File: config.mk
export PLATFORM = asap7
export DESIGN_NAME = decimal_to_bit_packer
export DESIGN_NICKNAME = d
export VERILOG_FILES = /design/src/rtl/decimal_to_bit_packer.sv
export SDC_FILE = /design/constraint.sdc
export NUM_CORES = 1
export LEC_CHECK = 0
export BUFFER_PORTS_ARGS = -buffer_cell BUFx2_ASAP7_75t_R
export CAP_MARGIN = 10
export CELL_PAD_IN_SITES_DETAIL_PLACEMENT = 1
export CELL_PAD_IN_SITES_GLOBAL_PLACEMENT = 1
export CORE_ASPECT_RATIO = 1.25
export CORE_MARGIN = 1.2
export CORE_UTILIZATION = 49
export CORNER = BC
export CTS_BUF_LIST = BUFx4_ASAP7_75t_R
export CTS_CLUSTER_SIZE = 24
export DETAILED_ROUTE_END_ITERATION = 10
export PLACE_DENSITY_LB_ADDON = 0.15
export SLEW_MARGIN = 20
export SYNTH_ARGS = -nofsm -noshare
export SYNTH_HDL_FRONTEND = slang
export SYNTH_SLANG_ARGS = --single-unit
File: constraint.sdc
# times in ps, capacitances in fF
create_clock -name clk -period 240 [get_ports clk]
set_input_delay 12 -clock clk [delete_from_list [all_inputs] [get_ports clk]]
set_output_delay 12 -clock clk [all_outputs]
set_load 1 [all_outputs]
File: src/rtl/decimal_to_bit_packer.sv
`default_nettype none
// ============================================================================
//  Module      : decimal_to_bit_packer
//  Description : Compresses expanded 8-bit coefficients (data on even bits)
//                to 4-bit nibbles and packs four per 16-bit output word.
//  Revision    : 1.0 - initial release
// ============================================================================
module decimal_to_bit_packer #(
    parameter int CHECK_ODD = 1
) (
    input  logic        clk,
    input  logic        rst_n,
    input  logic        in_valid,
    output logic        in_ready,
    input  logic [7:0]  in_coeff,
    input  logic        in_last,
    output logic        out_valid,
    input  logic        out_ready,
    output logic [15:0] out_word,
    output logic        out_last,
    output logic        err,
    input  logic        clear_err
);

    localparam logic [7:0] c_ODD_MASK  = 8'hAA;
    localparam logic [1:0] c_LAST_SLOT = 2'd3;

    logic [1:0]  r_slot;
    logic [11:0] r_acc;
    logic [15:0] r_out_word;
    logic        r_out_valid;
    logic        r_out_last;
    logic        r_err;

    logic        w_in_fire;
    logic        w_out_fire;
    logic        w_complete;
    logic [3:0]  w_nibble;
    logic [11:0] w_acc_next;
    logic [15:0] w_word;

    assign in_ready   = !(r_out_valid && !out_ready);
    assign w_in_fire  = in_valid && in_ready;
    assign w_out_fire = r_out_valid && out_ready;
    assign w_complete = w_in_fire && ((r_slot == c_LAST_SLOT) || in_last);
    assign w_nibble   = {in_coeff[6], in_coeff[4], in_coeff[2], in_coeff[0]};

    // Slots above the current one are always zero because the accumulator
    // is cleared whenever a word completes.
    always_comb begin
        w_acc_next = r_acc;
        w_word     = {4'b0000, r_acc};
        case (r_slot)
            2'd0: begin
                w_acc_next = {r_acc[11:4], w_nibble};
                w_word     = {12'h000, w_nibble};
            end
            2'd1: begin
                w_acc_next = {r_acc[11:8], w_nibble, r_acc[3:0]};
                w_word     = {8'h00, w_nibble, r_acc[3:0]};
            end
            2'd2: begin
                w_acc_next = {w_nibble, r_acc[7:0]};
                w_word     = {4'h0, w_nibble, r_acc[7:0]};
            end
            default: begin
                w_acc_next = r_acc;
                w_word     = {w_nibble, r_acc};
            end
        endcase
    end

    always_ff @(posedge clk or negedge rst_n) begin
        if (!rst_n) begin
            r_slot      <= 2'd0;
            r_acc       <= 12'h000;
            r_out_word  <= 16'h0000;
            r_out_valid <= 1'b0;
            r_out_last  <= 1'b0;
        end else if (w_complete) begin
            // A completing input may coincide with an output transfer; the
            // new word replaces the old one with no bubble.
            r_out_word  <= w_word;
            r_out_valid <= 1'b1;
            r_out_last  <= in_last;
            r_slot      <= 2'd0;
            r_acc       <= 12'h000;
        end else begin
            if (w_out_fire) begin
                r_out_valid <= 1'b0;
            end
            if (w_in_fire) begin
                r_acc  <= w_acc_next;
                r_slot <= r_slot + 2'd1;
            end
        end
    end

    generate
        if (CHECK_ODD != 0) begin : g_err_check
            always_ff @(posedge clk or negedge rst_n) begin
                if (!rst_n) begin
                    r_err <= 1'b0;
                end else if (w_in_fire && ((in_coeff & c_ODD_MASK) != 8'h00)) begin
                    r_err <= 1'b1;
                end else if (clear_err) begin
                    r_err <= 1'b0;
                end
            end
        end else begin : g_err_off
            always_ff @(posedge clk or negedge rst_n) begin
                if (!rst_n) begin
                    r_err <= 1'b0;
                end else begin
                    r_err <= 1'b0;
                end
            end
        end
    endgenerate

    assign out_word  = r_out_word;
    assign out_valid = r_out_valid;
    assign out_last  = r_out_last;
    assign err       = r_err;

endmodule
`default_nettype wire
==> metrics.log, run 1 <==
[metrics] outcome: complete, but fails checks
[metrics] violated checks: hold timing
[metrics] top post-synthesis cells by area: DFFASRHQNx1_ASAP7_75t_R (53%), AO32x1_ASAP7_75t_R (6.4%), INVx1_ASAP7_75t_R (6.1%)
[metrics] layer carrying the most global-route usage: M3
[metrics] final worst clock skew: 2.41 ps
[metrics] Clock Sinks: 33
[metrics] global-route wire length before repair: 870 um
[metrics] post-route fraction of the period consumed by the critical path: between 80% and 90%
[metrics] portion of total power attributed to combinational logic: a little over a third
[metrics] number of instances in the synthesized netlist: 163
[metrics] depth of the worst register-to-register path: 4
[metrics] flop and latch count out of synthesis: 33
[metrics] post-DR wirelength/cell: ~1.8 um
[metrics] M2 track demand over resource: 14.7%
[metrics] number of failing setup endpoints in the final timing report: 0
[metrics] Seq pwr share: a little over two fifths
[metrics] endpoint of the worst-slack reg-to-reg timing path: out_word[7]
[metrics] largest net degree at the start of global routing: 34
[metrics] via count of the first global-routing pass: roughly 1800
[metrics] row cnt: 28
[metrics] global-route usage over all layers: about 8%
[metrics] total detailed-routing wirelength: approximately 530 um
[metrics] portion of total power attributed to the clock network: 22.2%
[metrics] number of nets at the end of the flow: 252
[metrics] Clock Tree Root: BUFx4_ASAP7_75t_R
[metrics] clock slew at reported path FFs: 16 ps
[metrics] WP data arrival: 240 ps
[metrics] starting utilization of the core area: 50.9%
[metrics] Pins Over Slew Limit: 0
[metrics] sum of net half-perimeters after detailed placement: 374 um
[metrics] proportion of synthesized flip-flops having asynchronous set or reset: 100%
[metrics] leakage power of the design: 0.0131 uW
[metrics] first-pass iteration count of the detailed router: 5
[metrics] worst-skew pair later-pin latency: just over 40 ps
[metrics] M4 track utilization from global routing: between 3 and 4%
[metrics] fraction of final layout cells sized beyond drive strength 1: 33.5%
[metrics] GRT overflow: 0
[metrics] cell area after technology mapping: around 24 um2
[metrics] dominant register cell in the synthesized netlist: DFFASRHQNx1_ASAP7_75t_R
[metrics] Area growth syn-to-layout: 26.1%
[metrics] critical path launch point type: flip-flop
[metrics] area of the core: 46.5 um2
[metrics] number of remaining DRC errors: 0
[metrics] Worst setup EP type: flip-flop
[metrics] full die area: 87.6 um2
[metrics] synth warn: 1
[metrics] post-layout util: 64.2%
[metrics] setup repair after global routing missed its margin: no
[metrics] global routing M3 resource utilization: 17.9%
[metrics] First DRT Iteration DRCs: 78
[metrics] Slew @ Worst Pin: 104 ps
[metrics] Post-Place Worst Slack: 46.9 ps
[metrics] count of nets left with antenna violations after detail routing: 0
[metrics] internal power: 384 uW
[metrics] count of final hold-check violations: 1
[metrics] worst min-delay path category: in -> async
[metrics] Req. time, crit path: 276 ps
[metrics] vias per cell: 6.09
[metrics] RD Place Congestion: 0.525
[metrics] Layout Cells excl Fill: around 300
[metrics] maximum level of the CTS H-tree: 2
[metrics] number of violations of the max-capacitance limit: 0
[metrics] buffers inserted during post-CTS setup optimization: 0
[metrics] class of the most critical setup path: reg -> reg
[metrics] PnR Total Power: 591 uW
[metrics] worst voltage drop across the vdd grid: 3.09 mV
[metrics] PostCTS Resize Cnt: 0
[metrics] Die X: 8.62 um
[metrics] min Tclk post-route: 204 ps
[metrics] clock tree from TritonCTS: done
[metrics] number of different library cells in the post-synthesis netlist: 25
[metrics] diode insertion count for antenna repair: 0
[metrics] Avg Cell Area, Syn: about 0.15 um2
[metrics] Num CTS Buffers: 5
[metrics] overall via count from detail_route: 1798
[metrics] Placed Cells: ~280
[metrics] total power per unit cell area: between 15000 and 20000 nW/um2
[metrics] post-synthesis sequential area ratio: 52.8%
[metrics] fraction of power spent switching nets: a little over a third
[metrics] Final Hold Slack: -0.0414 ps
[metrics] count of boundary I/O pins: 34
[metrics] flop-to-flop setup slack: approximately 36 ps
[metrics] slew margin rel.: between 60% and 70%
[metrics] minimum setup slack in the final design: 36.3 ps
[metrics] count of buffers from port buffering: 33
[metrics] # fillers: 373
[metrics] P_sw: 207 uW
[metrics] top post-synthesis cells by count: DFFASRHQNx1_ASAP7_75t_R (33), INVx1_ASAP7_75t_R (33), AO21x1_ASAP7_75t_R (13), AO32x1_ASAP7_75t_R (13), AND2x2_ASAP7_75t_R (9)
[metrics] launch instance of the worst register-to-register path: out_valid
[metrics] vertical die dimension: roughly 10 um
[metrics] maximum number of buffers from clock root to sink: 2
[metrics] biggest area consumer among synthesized cells: DFFASRHQNx1_ASAP7_75t_R
[metrics] fraction of post-synthesis cell area in the top cell type by area: 52.8%
[metrics] Sum Neg Setup Slack: 0 ps
[metrics] highest net fanout along the worst path: 19
[metrics] achievable frequency: 4910 MHz
## repair_timing
action                                 in CTS  in global routing
endpoints found under the hold margin      49                  0
hold buffers                               11                  0
setup endpoints to repair                   0                  0
## worst max path at each step
stage                             end  cells after the start       from
after global routing      out_word[7]                      4  out_valid
final                     out_word[7]                      4  out_valid
after global placement    out_word[6]                      4  out_valid
after detailed placement  out_word[6]                      4  out_valid
after floorplan           out_word[2]                      5  r_slot[1]
after CTS                 out_word[6]                      4  out_valid
## worst max-delay path: stages (launching register included)
cell                     delay [ps]
DFFASRHQNx1_ASAP7_75t_R          48
OA21x2_ASAP7_75t_R               41
OAI21x1_ASAP7_75t_R              53
AO221x1_ASAP7_75t_R              35
OA21x2_ASAP7_75t_R               13
## metrics by stage
step,hold slack (ps),cell area [um2]
after CTS,0.521,29.9
after floorplan,-4.90,25.1
after detailed placement,29.2,28.3
after global placement,28.7,28.3
after global routing,0.303,29.9
final,-0.0414,29.9
## registers in the layout, indices dropped and copies added (netlist names)
register	count
out_valid	1
r_slot	2
err	1
r_acc	12
out_word	16
out_last	1
## kinds of logic after synthesis
family | count (synthesis) | synth area share (%)
AOI/OAI and AO/OA | 50 | 23.2
buffers and inverters | 44 | 10.3
DFF | 33 | 52.8
and+or+nand+nor | 35 | 13.5
other | 1 | 0.185
## layout make-up
class	count	area [um2]	share of cell area (%)
clock buffer	6	0.612	2.05
clock inverter	2	0.117	0.391
inverter	35	1.57	5.27
multi-input combinational	85	8.68	29.1
sequential	33	12.5	41.9
tap	56	1.63	5.47
tie	33	1.44	4.83
timing repair buffer	45	3.30	11.0
## power groups by stage
stage                     clock (uW)  sequential [uW]  combinational (uW)
final                            131              254                 206
after global routing             139              256                 218
after CTS                        133              254                 207
after detailed placement           0              258                 201
after global placement             0              257                 197
after floorplan                    0              253                 153
## routing by layer
metal	vias to the layer above	wire, um
M6	0	0
M2	976	165
M5	0	11
M7	-	0
M3	129	289
M1	671	-
M4	22	59
## placed cells by master (no fill, tap or decap)
cell,count
INVx2_ASAP7_75t_R,3
NAND2x1_ASAP7_75t_R,6
AO21x1_ASAP7_75t_R,13
BUFx4_ASAP7_75t_R,6
OR4x1_ASAP7_75t_R,1
OA211x2_ASAP7_75t_R,8
AO221x1_ASAP7_75t_R,4
AND3x1_ASAP7_75t_R,5
OR2x2_ASAP7_75t_R,1
AOI21x1_ASAP7_75t_R,5
NOR2x1_ASAP7_75t_R,4
OA21x2_ASAP7_75t_R,6
NOR2x2_ASAP7_75t_R,1
BUFx2_ASAP7_75t_R,44
BUFx3_ASAP7_75t_R,1
INVx3_ASAP7_75t_R,1
INVx1_ASAP7_75t_R,33
OAI21x1_ASAP7_75t_R,1
AO32x1_ASAP7_75t_R,13
AND2x2_ASAP7_75t_R,9
DFFASRHQNx1_ASAP7_75t_R,33
TIEHIx1_ASAP7_75t_R,33
OR3x1_ASAP7_75t_R,4
AND4x1_ASAP7_75t_R,4
(Power assumes the default switching activity.)
==> inputs of run 2 (changes only) <==
- CORE_UTILIZATION: 49 -> 46
- clock period: 240 -> 210 ps (I/O delays scaled with it)
==> metrics.log, run 2 (synthesis gave the netlist of run 1 again) <==
[metrics] outcome: complete, no violations (was complete, but fails checks)
[metrics] largest net degree at the start of global routing: 24 (was 34)
[metrics] Req. time, crit path: 236 ps (was 276 ps)
[metrics] worst voltage drop across the vdd grid: 4.11 mV (was 3.09 mV)
[metrics] class of the most critical setup path: reg -> reg (unchanged)
[metrics] min Tclk post-route: 177 ps (was 204 ps)
[metrics] master of the slowest instance on the critical path: DFFASRHQNx1_ASAP7_75t_R (was OAI21x1_ASAP7_75t_R)
[metrics] buffers inserted during post-CTS setup optimization: 0 (unchanged)
[metrics] minimum setup slack in the final design: 33.2 ps (was 36.3 ps)
[metrics] via count of the first global-routing pass: 1771 (was 1780)
[metrics] Placed Area: 28.6 um2 (was 28.3 um2)
[metrics] Worst setup EP type: flip-flop (unchanged)
[metrics] setup repair after global routing missed its margin: no (unchanged)
[metrics] global-route wire length before repair: 872 um (was 870 um)
[metrics] vertical die dimension: 10.4 um (was 10.2 um)
[metrics] overall via count from detail_route: 1816 (was 1798)
[metrics] highest cell delay on the worst timing path: 62 ps (was 53 ps)
[metrics] critical path launch point type: flip-flop (unchanged)
[metrics] fraction of final layout cells sized beyond drive strength 1: 34.8% (was 33.5%)
[metrics] Die X: 8.82 um (was 8.62 um)
[metrics] cell family with the largest share of critical-path delay: compound AO/OA/AOI/OAI gates (unchanged)
[metrics] highest net fanout along the worst path: 12 (was 19)
[metrics] slew margin rel.: 76.2% (was 67.3%)
[metrics] Final Instance Area: 30.3 um2 (was 29.9 um2)
[metrics] clock slew at reported path FFs: 16 ps (about the same)
[metrics] area of the core: 49.9 um2 (was 46.5 um2)
[metrics] number of remaining DRC errors: 0 (unchanged)
[metrics] WP data arrival: 203 ps (was 240 ps)
[metrics] max FFs per register: 16 (unchanged)
[metrics] Post-Place Worst Slack: 37.7 ps (was 46.9 ps)
[metrics] PnR Total Power: 671 uW (was 591 uW)
[metrics] count of boundary I/O pins: 34 (unchanged)
[metrics] count of final hold-check violations: 0 (was 1)
[metrics] maximum level of the CTS H-tree: 2 (unchanged)
[metrics] row cnt: 29 (was 28)
[metrics] post-route fraction of the period consumed by the critical path: 84.2% (was 84.9%)
[metrics] sum of net half-perimeters after detailed placement: 389 um (was 374 um)
[metrics] post-DR wirelength/cell: 1.74 um (was 1.78 um)
[metrics] Pins Over Slew Limit: 0 (unchanged)
[metrics] count of buffers from port buffering: 33 (unchanged)
[metrics] final worst clock skew: 2.59 ps (was 2.41 ps)
[metrics] Sum Neg Setup Slack: 0 ps (unchanged)
[metrics] global-route usage over all layers: 7.38% (was 7.77%)
[metrics] full die area: 91.9 um2 (was 87.6 um2)
[metrics] routed length on M4: 47 um (was 59 um)
[metrics] leakage power of the design: 0.0133 uW (was 0.0131 uW)
[metrics] worst-skew pair later-pin latency: 41 ps (was 40 ps)
[metrics] worst min-delay path category: in -> reg (was in -> async)
[metrics] total power per unit cell area: 22200 nW/um2 (was 19800 nW/um2)
[metrics] Clock Sinks: 33 (unchanged)
[metrics] critical path, cell by cell: NOR2x2 -> OA21x2 -> OA211x2 -> AOI21x1 (was OA21x2 -> OAI21x1 -> AO221x1 -> OA21x2)
[metrics] number of buffers and inverters on the critical path: 0 (unchanged)
[metrics] top routing layer in use: M5 (unchanged)
[metrics] RD Place Congestion: 0.504 (was 0.525)
[metrics] starting utilization of the core area: 47.5% (was 50.9%)
[metrics] sum of routed wire segments on M2: 180 um (was 165 um)
[metrics] First DRT Iteration DRCs: 37 (was 78)
[metrics] Slew @ Worst Pin: 76.1 ps (was 104 ps)
[metrics] number of failing setup endpoints in the final timing report: 0 (unchanged)
[metrics] vias per cell: 6.01 (was 6.09)
[metrics] clock tree from TritonCTS: done (unchanged)
[metrics] GRT overflow: 0 (unchanged)
[metrics] maximum number of buffers from clock root to sink: 2 (unchanged)
[metrics] number of nets at the end of the flow: 257 (was 252)
[metrics] most frequent cells in the layout: BUFx2_ASAP7_75t_R (47), INVx1_ASAP7_75t_R (33), DFFASRHQNx1_ASAP7_75t_R (33), TIEHIx1_ASAP7_75t_R (33) (was BUFx2_ASAP7_75t_R (44), INVx1_ASAP7_75t_R (33), DFFASRHQNx1_ASAP7_75t_R (33), TIEHIx1_ASAP7_75t_R (33))
[metrics] achievable frequency: 5660 MHz (was 4910 MHz)
[metrics] Area growth syn-to-layout: 27.8% (was 26.1%)
[metrics] count of nets left with antenna violations after detail routing: 0 (unchanged)
[metrics] Clock Tree Root: BUFx4_ASAP7_75t_R (unchanged)
[metrics] commonest non-fill, non-tap cell in the layout: BUFx2_ASAP7_75t_R (unchanged)
[metrics] Detail Route M3 WL: 283 um (was 289 um)
[metrics] number of violations of the max-capacitance limit: 0 (unchanged)
[metrics] Num CTS Buffers: 5 (unchanged)
[metrics] first-pass iteration count of the detailed router: 4 (was 5)
[metrics] diode insertion count for antenna repair: 0 (unchanged)
[metrics] total detailed-routing wirelength: 525 um (unchanged)
==> run 2: cell count changes in the layout (fill, tap and decap cells not counted), sizes merged <==
cell | previous run | this run
BUF | 51 | 55
INV | 37 | 38
==> run 2: final timing paths <==
check / to / start / slack, ps / cells after the start
max: out_word[3] / r_slot[0] / 33 / 4
min: out_valid / out_ready / 1 / 4
max in group asynchronous: out_word[1] / rst_n / 158 / 4
min reg2reg: out_word[1] / out_word[1] / 40 / 1
max reg2reg: out_word[3] / r_slot[0] / 33 / 4
min in group asynchronous: out_word[2] / rst_n / 2 / 3
==> run 2: what timing repair did <==
item | in CTS | in global routing
resized for setup | 0 | 0
hold buffers | 14 | 0
endpoints found under the hold margin | 49 | 0
==> run 2: power breakdown <==
part	total [uW]	switching, uW	internal (uW)
sequential	292	36.0	256
clock	143	81.2	61.5
combinational	236	122	114
==> run 2: per-stage QoR <==
| step | std cells | util (%) | hold WS, ps |
|---|---|---|---|
| floorplan | 195 | - | -6.40 |
| global placement | 280 | 57.2 | 27.4 |
| detailed placement | 280 | 57.2 | 28.1 |
| CTS | 302 | 60.7 | 0.472 |
| global route | 302 | 60.7 | 1.62 |
| finish | 302 | 60.7 | 1.25 |
==> run 2: layout make-up <==
type                    count  area, um2
clock inverters             3      0.175
fillers                   382       19.6
flip-flops and latches     33       12.5
tie cells                  33       1.44
multi-input cells          85       8.68
repair buffers             50       3.69
well taps                  58       1.69
inverters                  35       1.57
clock buffers               5      0.510
==> run 2: worst min-delay path: stages <==
cell and delay (ps):
BUFx2_ASAP7_75t_R 10, BUFx2_ASAP7_75t_R 12, OR2x2_ASAP7_75t_R 16, NAND2x1_ASAP7_75t_R 7
==> run 2: layer usage <==
metal	vias to the layer above	track usage, %
M1	681	-
M2	1015	14.6
M3	101	16.2
M4	19	2.95
M5	0	1.82
M6	0	0
M7	-	0
==> inputs of run 3 (changes only) <==
- clock period: 210 -> 180 ps (I/O delays scaled with it)
==> metrics.log, run 3 (synthesis gave the netlist of run 1 again) <==
[metrics] post-DR wirelength/cell: 1.74 um (about the same)
[metrics] critical path launch point type: flip-flop (unchanged)
[metrics] area of the core: 49.9 um2 (unchanged)
[metrics] maximum number of buffers from clock root to sink: 2 (unchanged)
[metrics] flop-to-flop setup slack: 8 ps (was 33 ps)
[metrics] maximum level of the CTS H-tree: 2 (unchanged)
[metrics] min Tclk post-route: 172 ps (was 177 ps)
[metrics] master of the slowest instance on the critical path: DFFASRHQNx1_ASAP7_75t_R (unchanged)
[metrics] P_sw: 280 uW (was 239 uW)
[metrics] total power per unit cell area: 26100 nW/um2 (was 22200 nW/um2)
[metrics] clock slew at reported path FFs: 16 ps (about the same)
[metrics] global-route usage over all layers: 7.52% (was 7.38%)
[metrics] First DRT Iteration DRCs: 40 (was 37)
[metrics] CP Launch Point: r_slot[0] (unchanged)
[metrics] starting utilization of the core area: 47.5% (unchanged)
[metrics] critical path depth in cells: 5 (was 4)
[metrics] Die X: 8.82 um (unchanged)
[metrics] critical path, cell by cell: BUFx3 -> INVx3 -> AND2x2 -> AO221x1 -> OA21x2 (was NOR2x2 -> OA21x2 -> OA211x2 -> AOI21x1)
[metrics] RD Place Congestion: 0.511 (was 0.504)
[metrics] number of violations of the max-capacitance limit: 0 (unchanged)
[metrics] final worst clock skew: 2.19 ps (was 2.59 ps)
[metrics] internal power: 522 uW (was 431 uW)
[metrics] diode insertion count for antenna repair: 0 (unchanged)
[metrics] Num CTS Buffers: 5 (unchanged)
[metrics] worst-skew pair later-pin latency: 40 ps (was 41 ps)
[metrics] overall via count from detail_route: 1826 (was 1816)
[metrics] launch instance of the worst register-to-register path: r_slot[0] (unchanged)
[metrics] Layout Cells excl Fill: 307 (was 302)
[metrics] global-route wire length before repair: 896 um (was 872 um)
[metrics] top routing layer in use: M5 (unchanged)
[metrics] class of the most critical setup path: reg -> reg (unchanged)
[metrics] number of buffers and inverters on the critical path: 2 (was 0)
[metrics] depth of the worst register-to-register path: 5 (was 4)
[metrics] via count of the first global-routing pass: 1873 (was 1771)
[metrics] most frequent cells in the layout: BUFx2_ASAP7_75t_R (49), INVx1_ASAP7_75t_R (33), DFFASRHQNx1_ASAP7_75t_R (33), TIEHIx1_ASAP7_75t_R (33) (was BUFx2_ASAP7_75t_R (47), INVx1_ASAP7_75t_R (33), DFFASRHQNx1_ASAP7_75t_R (33), TIEHIx1_ASAP7_75t_R (33))
[metrics] GRT overflow: 0 (unchanged)
[metrics] leakage power of the design: 0.0137 uW (was 0.0133 uW)
[metrics] Clock Tree Root: BUFx4_ASAP7_75t_R (unchanged)
[metrics] fraction of final layout cells sized beyond drive strength 1: 36.1% (was 34.8%)
[metrics] WP data arrival: 200 ps (was 203 ps)
[metrics] count of hold-fix buffers inserted at cts: 16 (was 14)
[metrics] highest net fanout along the worst path: 12 (unchanged)
[metrics] sum of net half-perimeters after detailed placement: 398 um (was 389 um)
[metrics] full die area: 91.9 um2 (unchanged)
[metrics] vertical die dimension: 10.4 um (unchanged)
[metrics] largest net degree at the start of global routing: 20 (was 24)
[metrics] portion of total power attributed to the clock network: 22.2% (was 21.3%)
[metrics] commonest non-fill, non-tap cell in the layout: BUFx2_ASAP7_75t_R (unchanged)
[metrics] slew margin rel.: 79.0% (was 76.2%)
[metrics] worst voltage drop across the vdd grid: 4.66 mV (was 4.11 mV)
[metrics] Detail Route M3 WL: 299 um (was 283 um)
[metrics] outcome: complete, no violations (unchanged)
[metrics] capturing element of the worst setup path: out_word[7] (was out_word[3])
[metrics] Worst setup EP type: flip-flop (unchanged)
[metrics] count of boundary I/O pins: 34 (unchanged)
[metrics] Seq pwr share: 42.3% (was 43.6%)
[metrics] sum of routed wire segments on M2: 191 um (was 180 um)
[metrics] first-pass iteration count of the detailed router: 4 (unchanged)
[metrics] worst min-delay path category: in -> reg (unchanged)
[metrics] endpoint of the worst-slack reg-to-reg timing path: out_word[7] (was out_word[3])
[metrics] number of remaining DRC errors: 0 (unchanged)
[metrics] clock tree from TritonCTS: done (unchanged)
[metrics] routed length on M4: 32 um (was 47 um)
[metrics] row cnt: 29 (unchanged)
[metrics] count of nets left with antenna violations after detail routing: 0 (unchanged)
[metrics] vias per cell: 5.95 (was 6.01)
[metrics] post-route fraction of the period consumed by the critical path: 95.6% (was 84.2%)
[metrics] total detailed-routing wirelength: 534 um (was 525 um)
[metrics] Area growth syn-to-layout: 29.8% (was 27.8%)
[metrics] highest cell delay on the worst timing path: 58 ps (was 62 ps)
[metrics] portion of total power attributed to combinational logic: 35.5% (was 35.2%)
[metrics] count of final hold-check violations: 0 (unchanged)
[metrics] achievable frequency: 5810 MHz (was 5660 MHz)
[metrics] buffers inserted during post-CTS setup optimization: 0 (unchanged)
[metrics] Req. time, crit path: 207 ps (was 236 ps)
[metrics] Pins Over Slew Limit: 0 (unchanged)
[metrics] Sum Neg Setup Slack: 0 ps (unchanged)
[metrics] fraction of power spent switching nets: 35.0% (was 35.7%)
[metrics] max FFs per register: 16 (unchanged)
[metrics] count of buffers from port buffering: 33 (unchanged)
[metrics] Placed Cells: 283 (was 280)
[metrics] PostCTS Resize Cnt: 0 (unchanged)
[metrics] number of failing setup endpoints in the final timing report: 0 (unchanged)
[metrics] cell family with the largest share of critical-path delay: flip-flops (was compound AO/OA/AOI/OAI gates)
[metrics] number of nets at the end of the flow: 262 (was 257)
[metrics] Clock Sinks: 33 (unchanged)
[metrics] Slew @ Worst Pin: 67.2 ps (was 76.1 ps)
[metrics] setup repair after global routing missed its margin: no (unchanged)
==> run 3: cell count changes in the layout (fill, tap and decap cells not counted) <==
cell / change
BUFx3_ASAP7_75t_R: +3
BUFx2_ASAP7_75t_R: +2
INVx2_ASAP7_75t_R: -2
BUFx4_ASAP7_75t_R: +1
INVx3_ASAP7_75t_R: +1
==> run 3: power by group through the flow <==
| stage | combinational (uW) | clock, uW | sequential, uW |
|---|---|---|---|
| CTS | 285 | 181 | 340 |
| floorplan | 204 | 0 | 338 |
| finish | 285 | 178 | 339 |
| detailed placement | 277 | 0 | 345 |
| global route | 302 | 189 | 342 |
| global placement | 271 | 0 | 343 |
==> run 3: metal layers <==
layer / up-vias / GRT usage, %
M1: 691 / -
M2: 1027 / 14.4
M3: 91 / 17.6
M4: 17 / 2.42
M5: 0 / 1.73
M6: 0 / 0
M7: - / 0
==> run 3: how the worst min path moves through the flow <==
stage,start,end,depth (start not counted)
after floorplan,rst_n,err,0
after global placement,clear_err,err,3
after detailed placement,clear_err,err,3
after CTS,in_coeff[4],out_word[14],3
after global routing,in_coeff[6],r_acc[7],3
final,in_coeff[6],r_acc[7],3
==> run 3: worst register-to-register path, delay by kind of cell, from the launching register on <==
| family | cells | stage delay (ps) |
|---|---|---|
| compound gates | 2 | 38 |
| buf+inv | 2 | 37 |
| flops | 1 | 58 |
| simple gates | 1 | 27 |
==> run 3: final cells by class <==
type	instances	area, um2
Clock buffer	6	0.612
Clock inverter	2	0.131
Fill cell	395	19.2
Inverter	35	1.57
Multi-Input combinational cell	85	8.68
Sequential cell	33	12.5
Tap cell	58	1.69
Tie cell	33	1.44
Timing Repair Buffer	55	4.10
==> run 3: per-stage QoR <==
stage	hold WS (ps)	util, %	worst slack (ps)	total power, uW	instance area [um2]
global placement	25.6	57.8	14.3	614	28.8
global route	1.72	61.6	3.40	834	30.7
floorplan	-7.90	-	17.1	541	25.1
detailed placement	26.5	57.8	11.0	622	28.8
finish	2.37	61.6	7.84	802	30.7
CTS	2.61	61.6	8.16	807	30.7
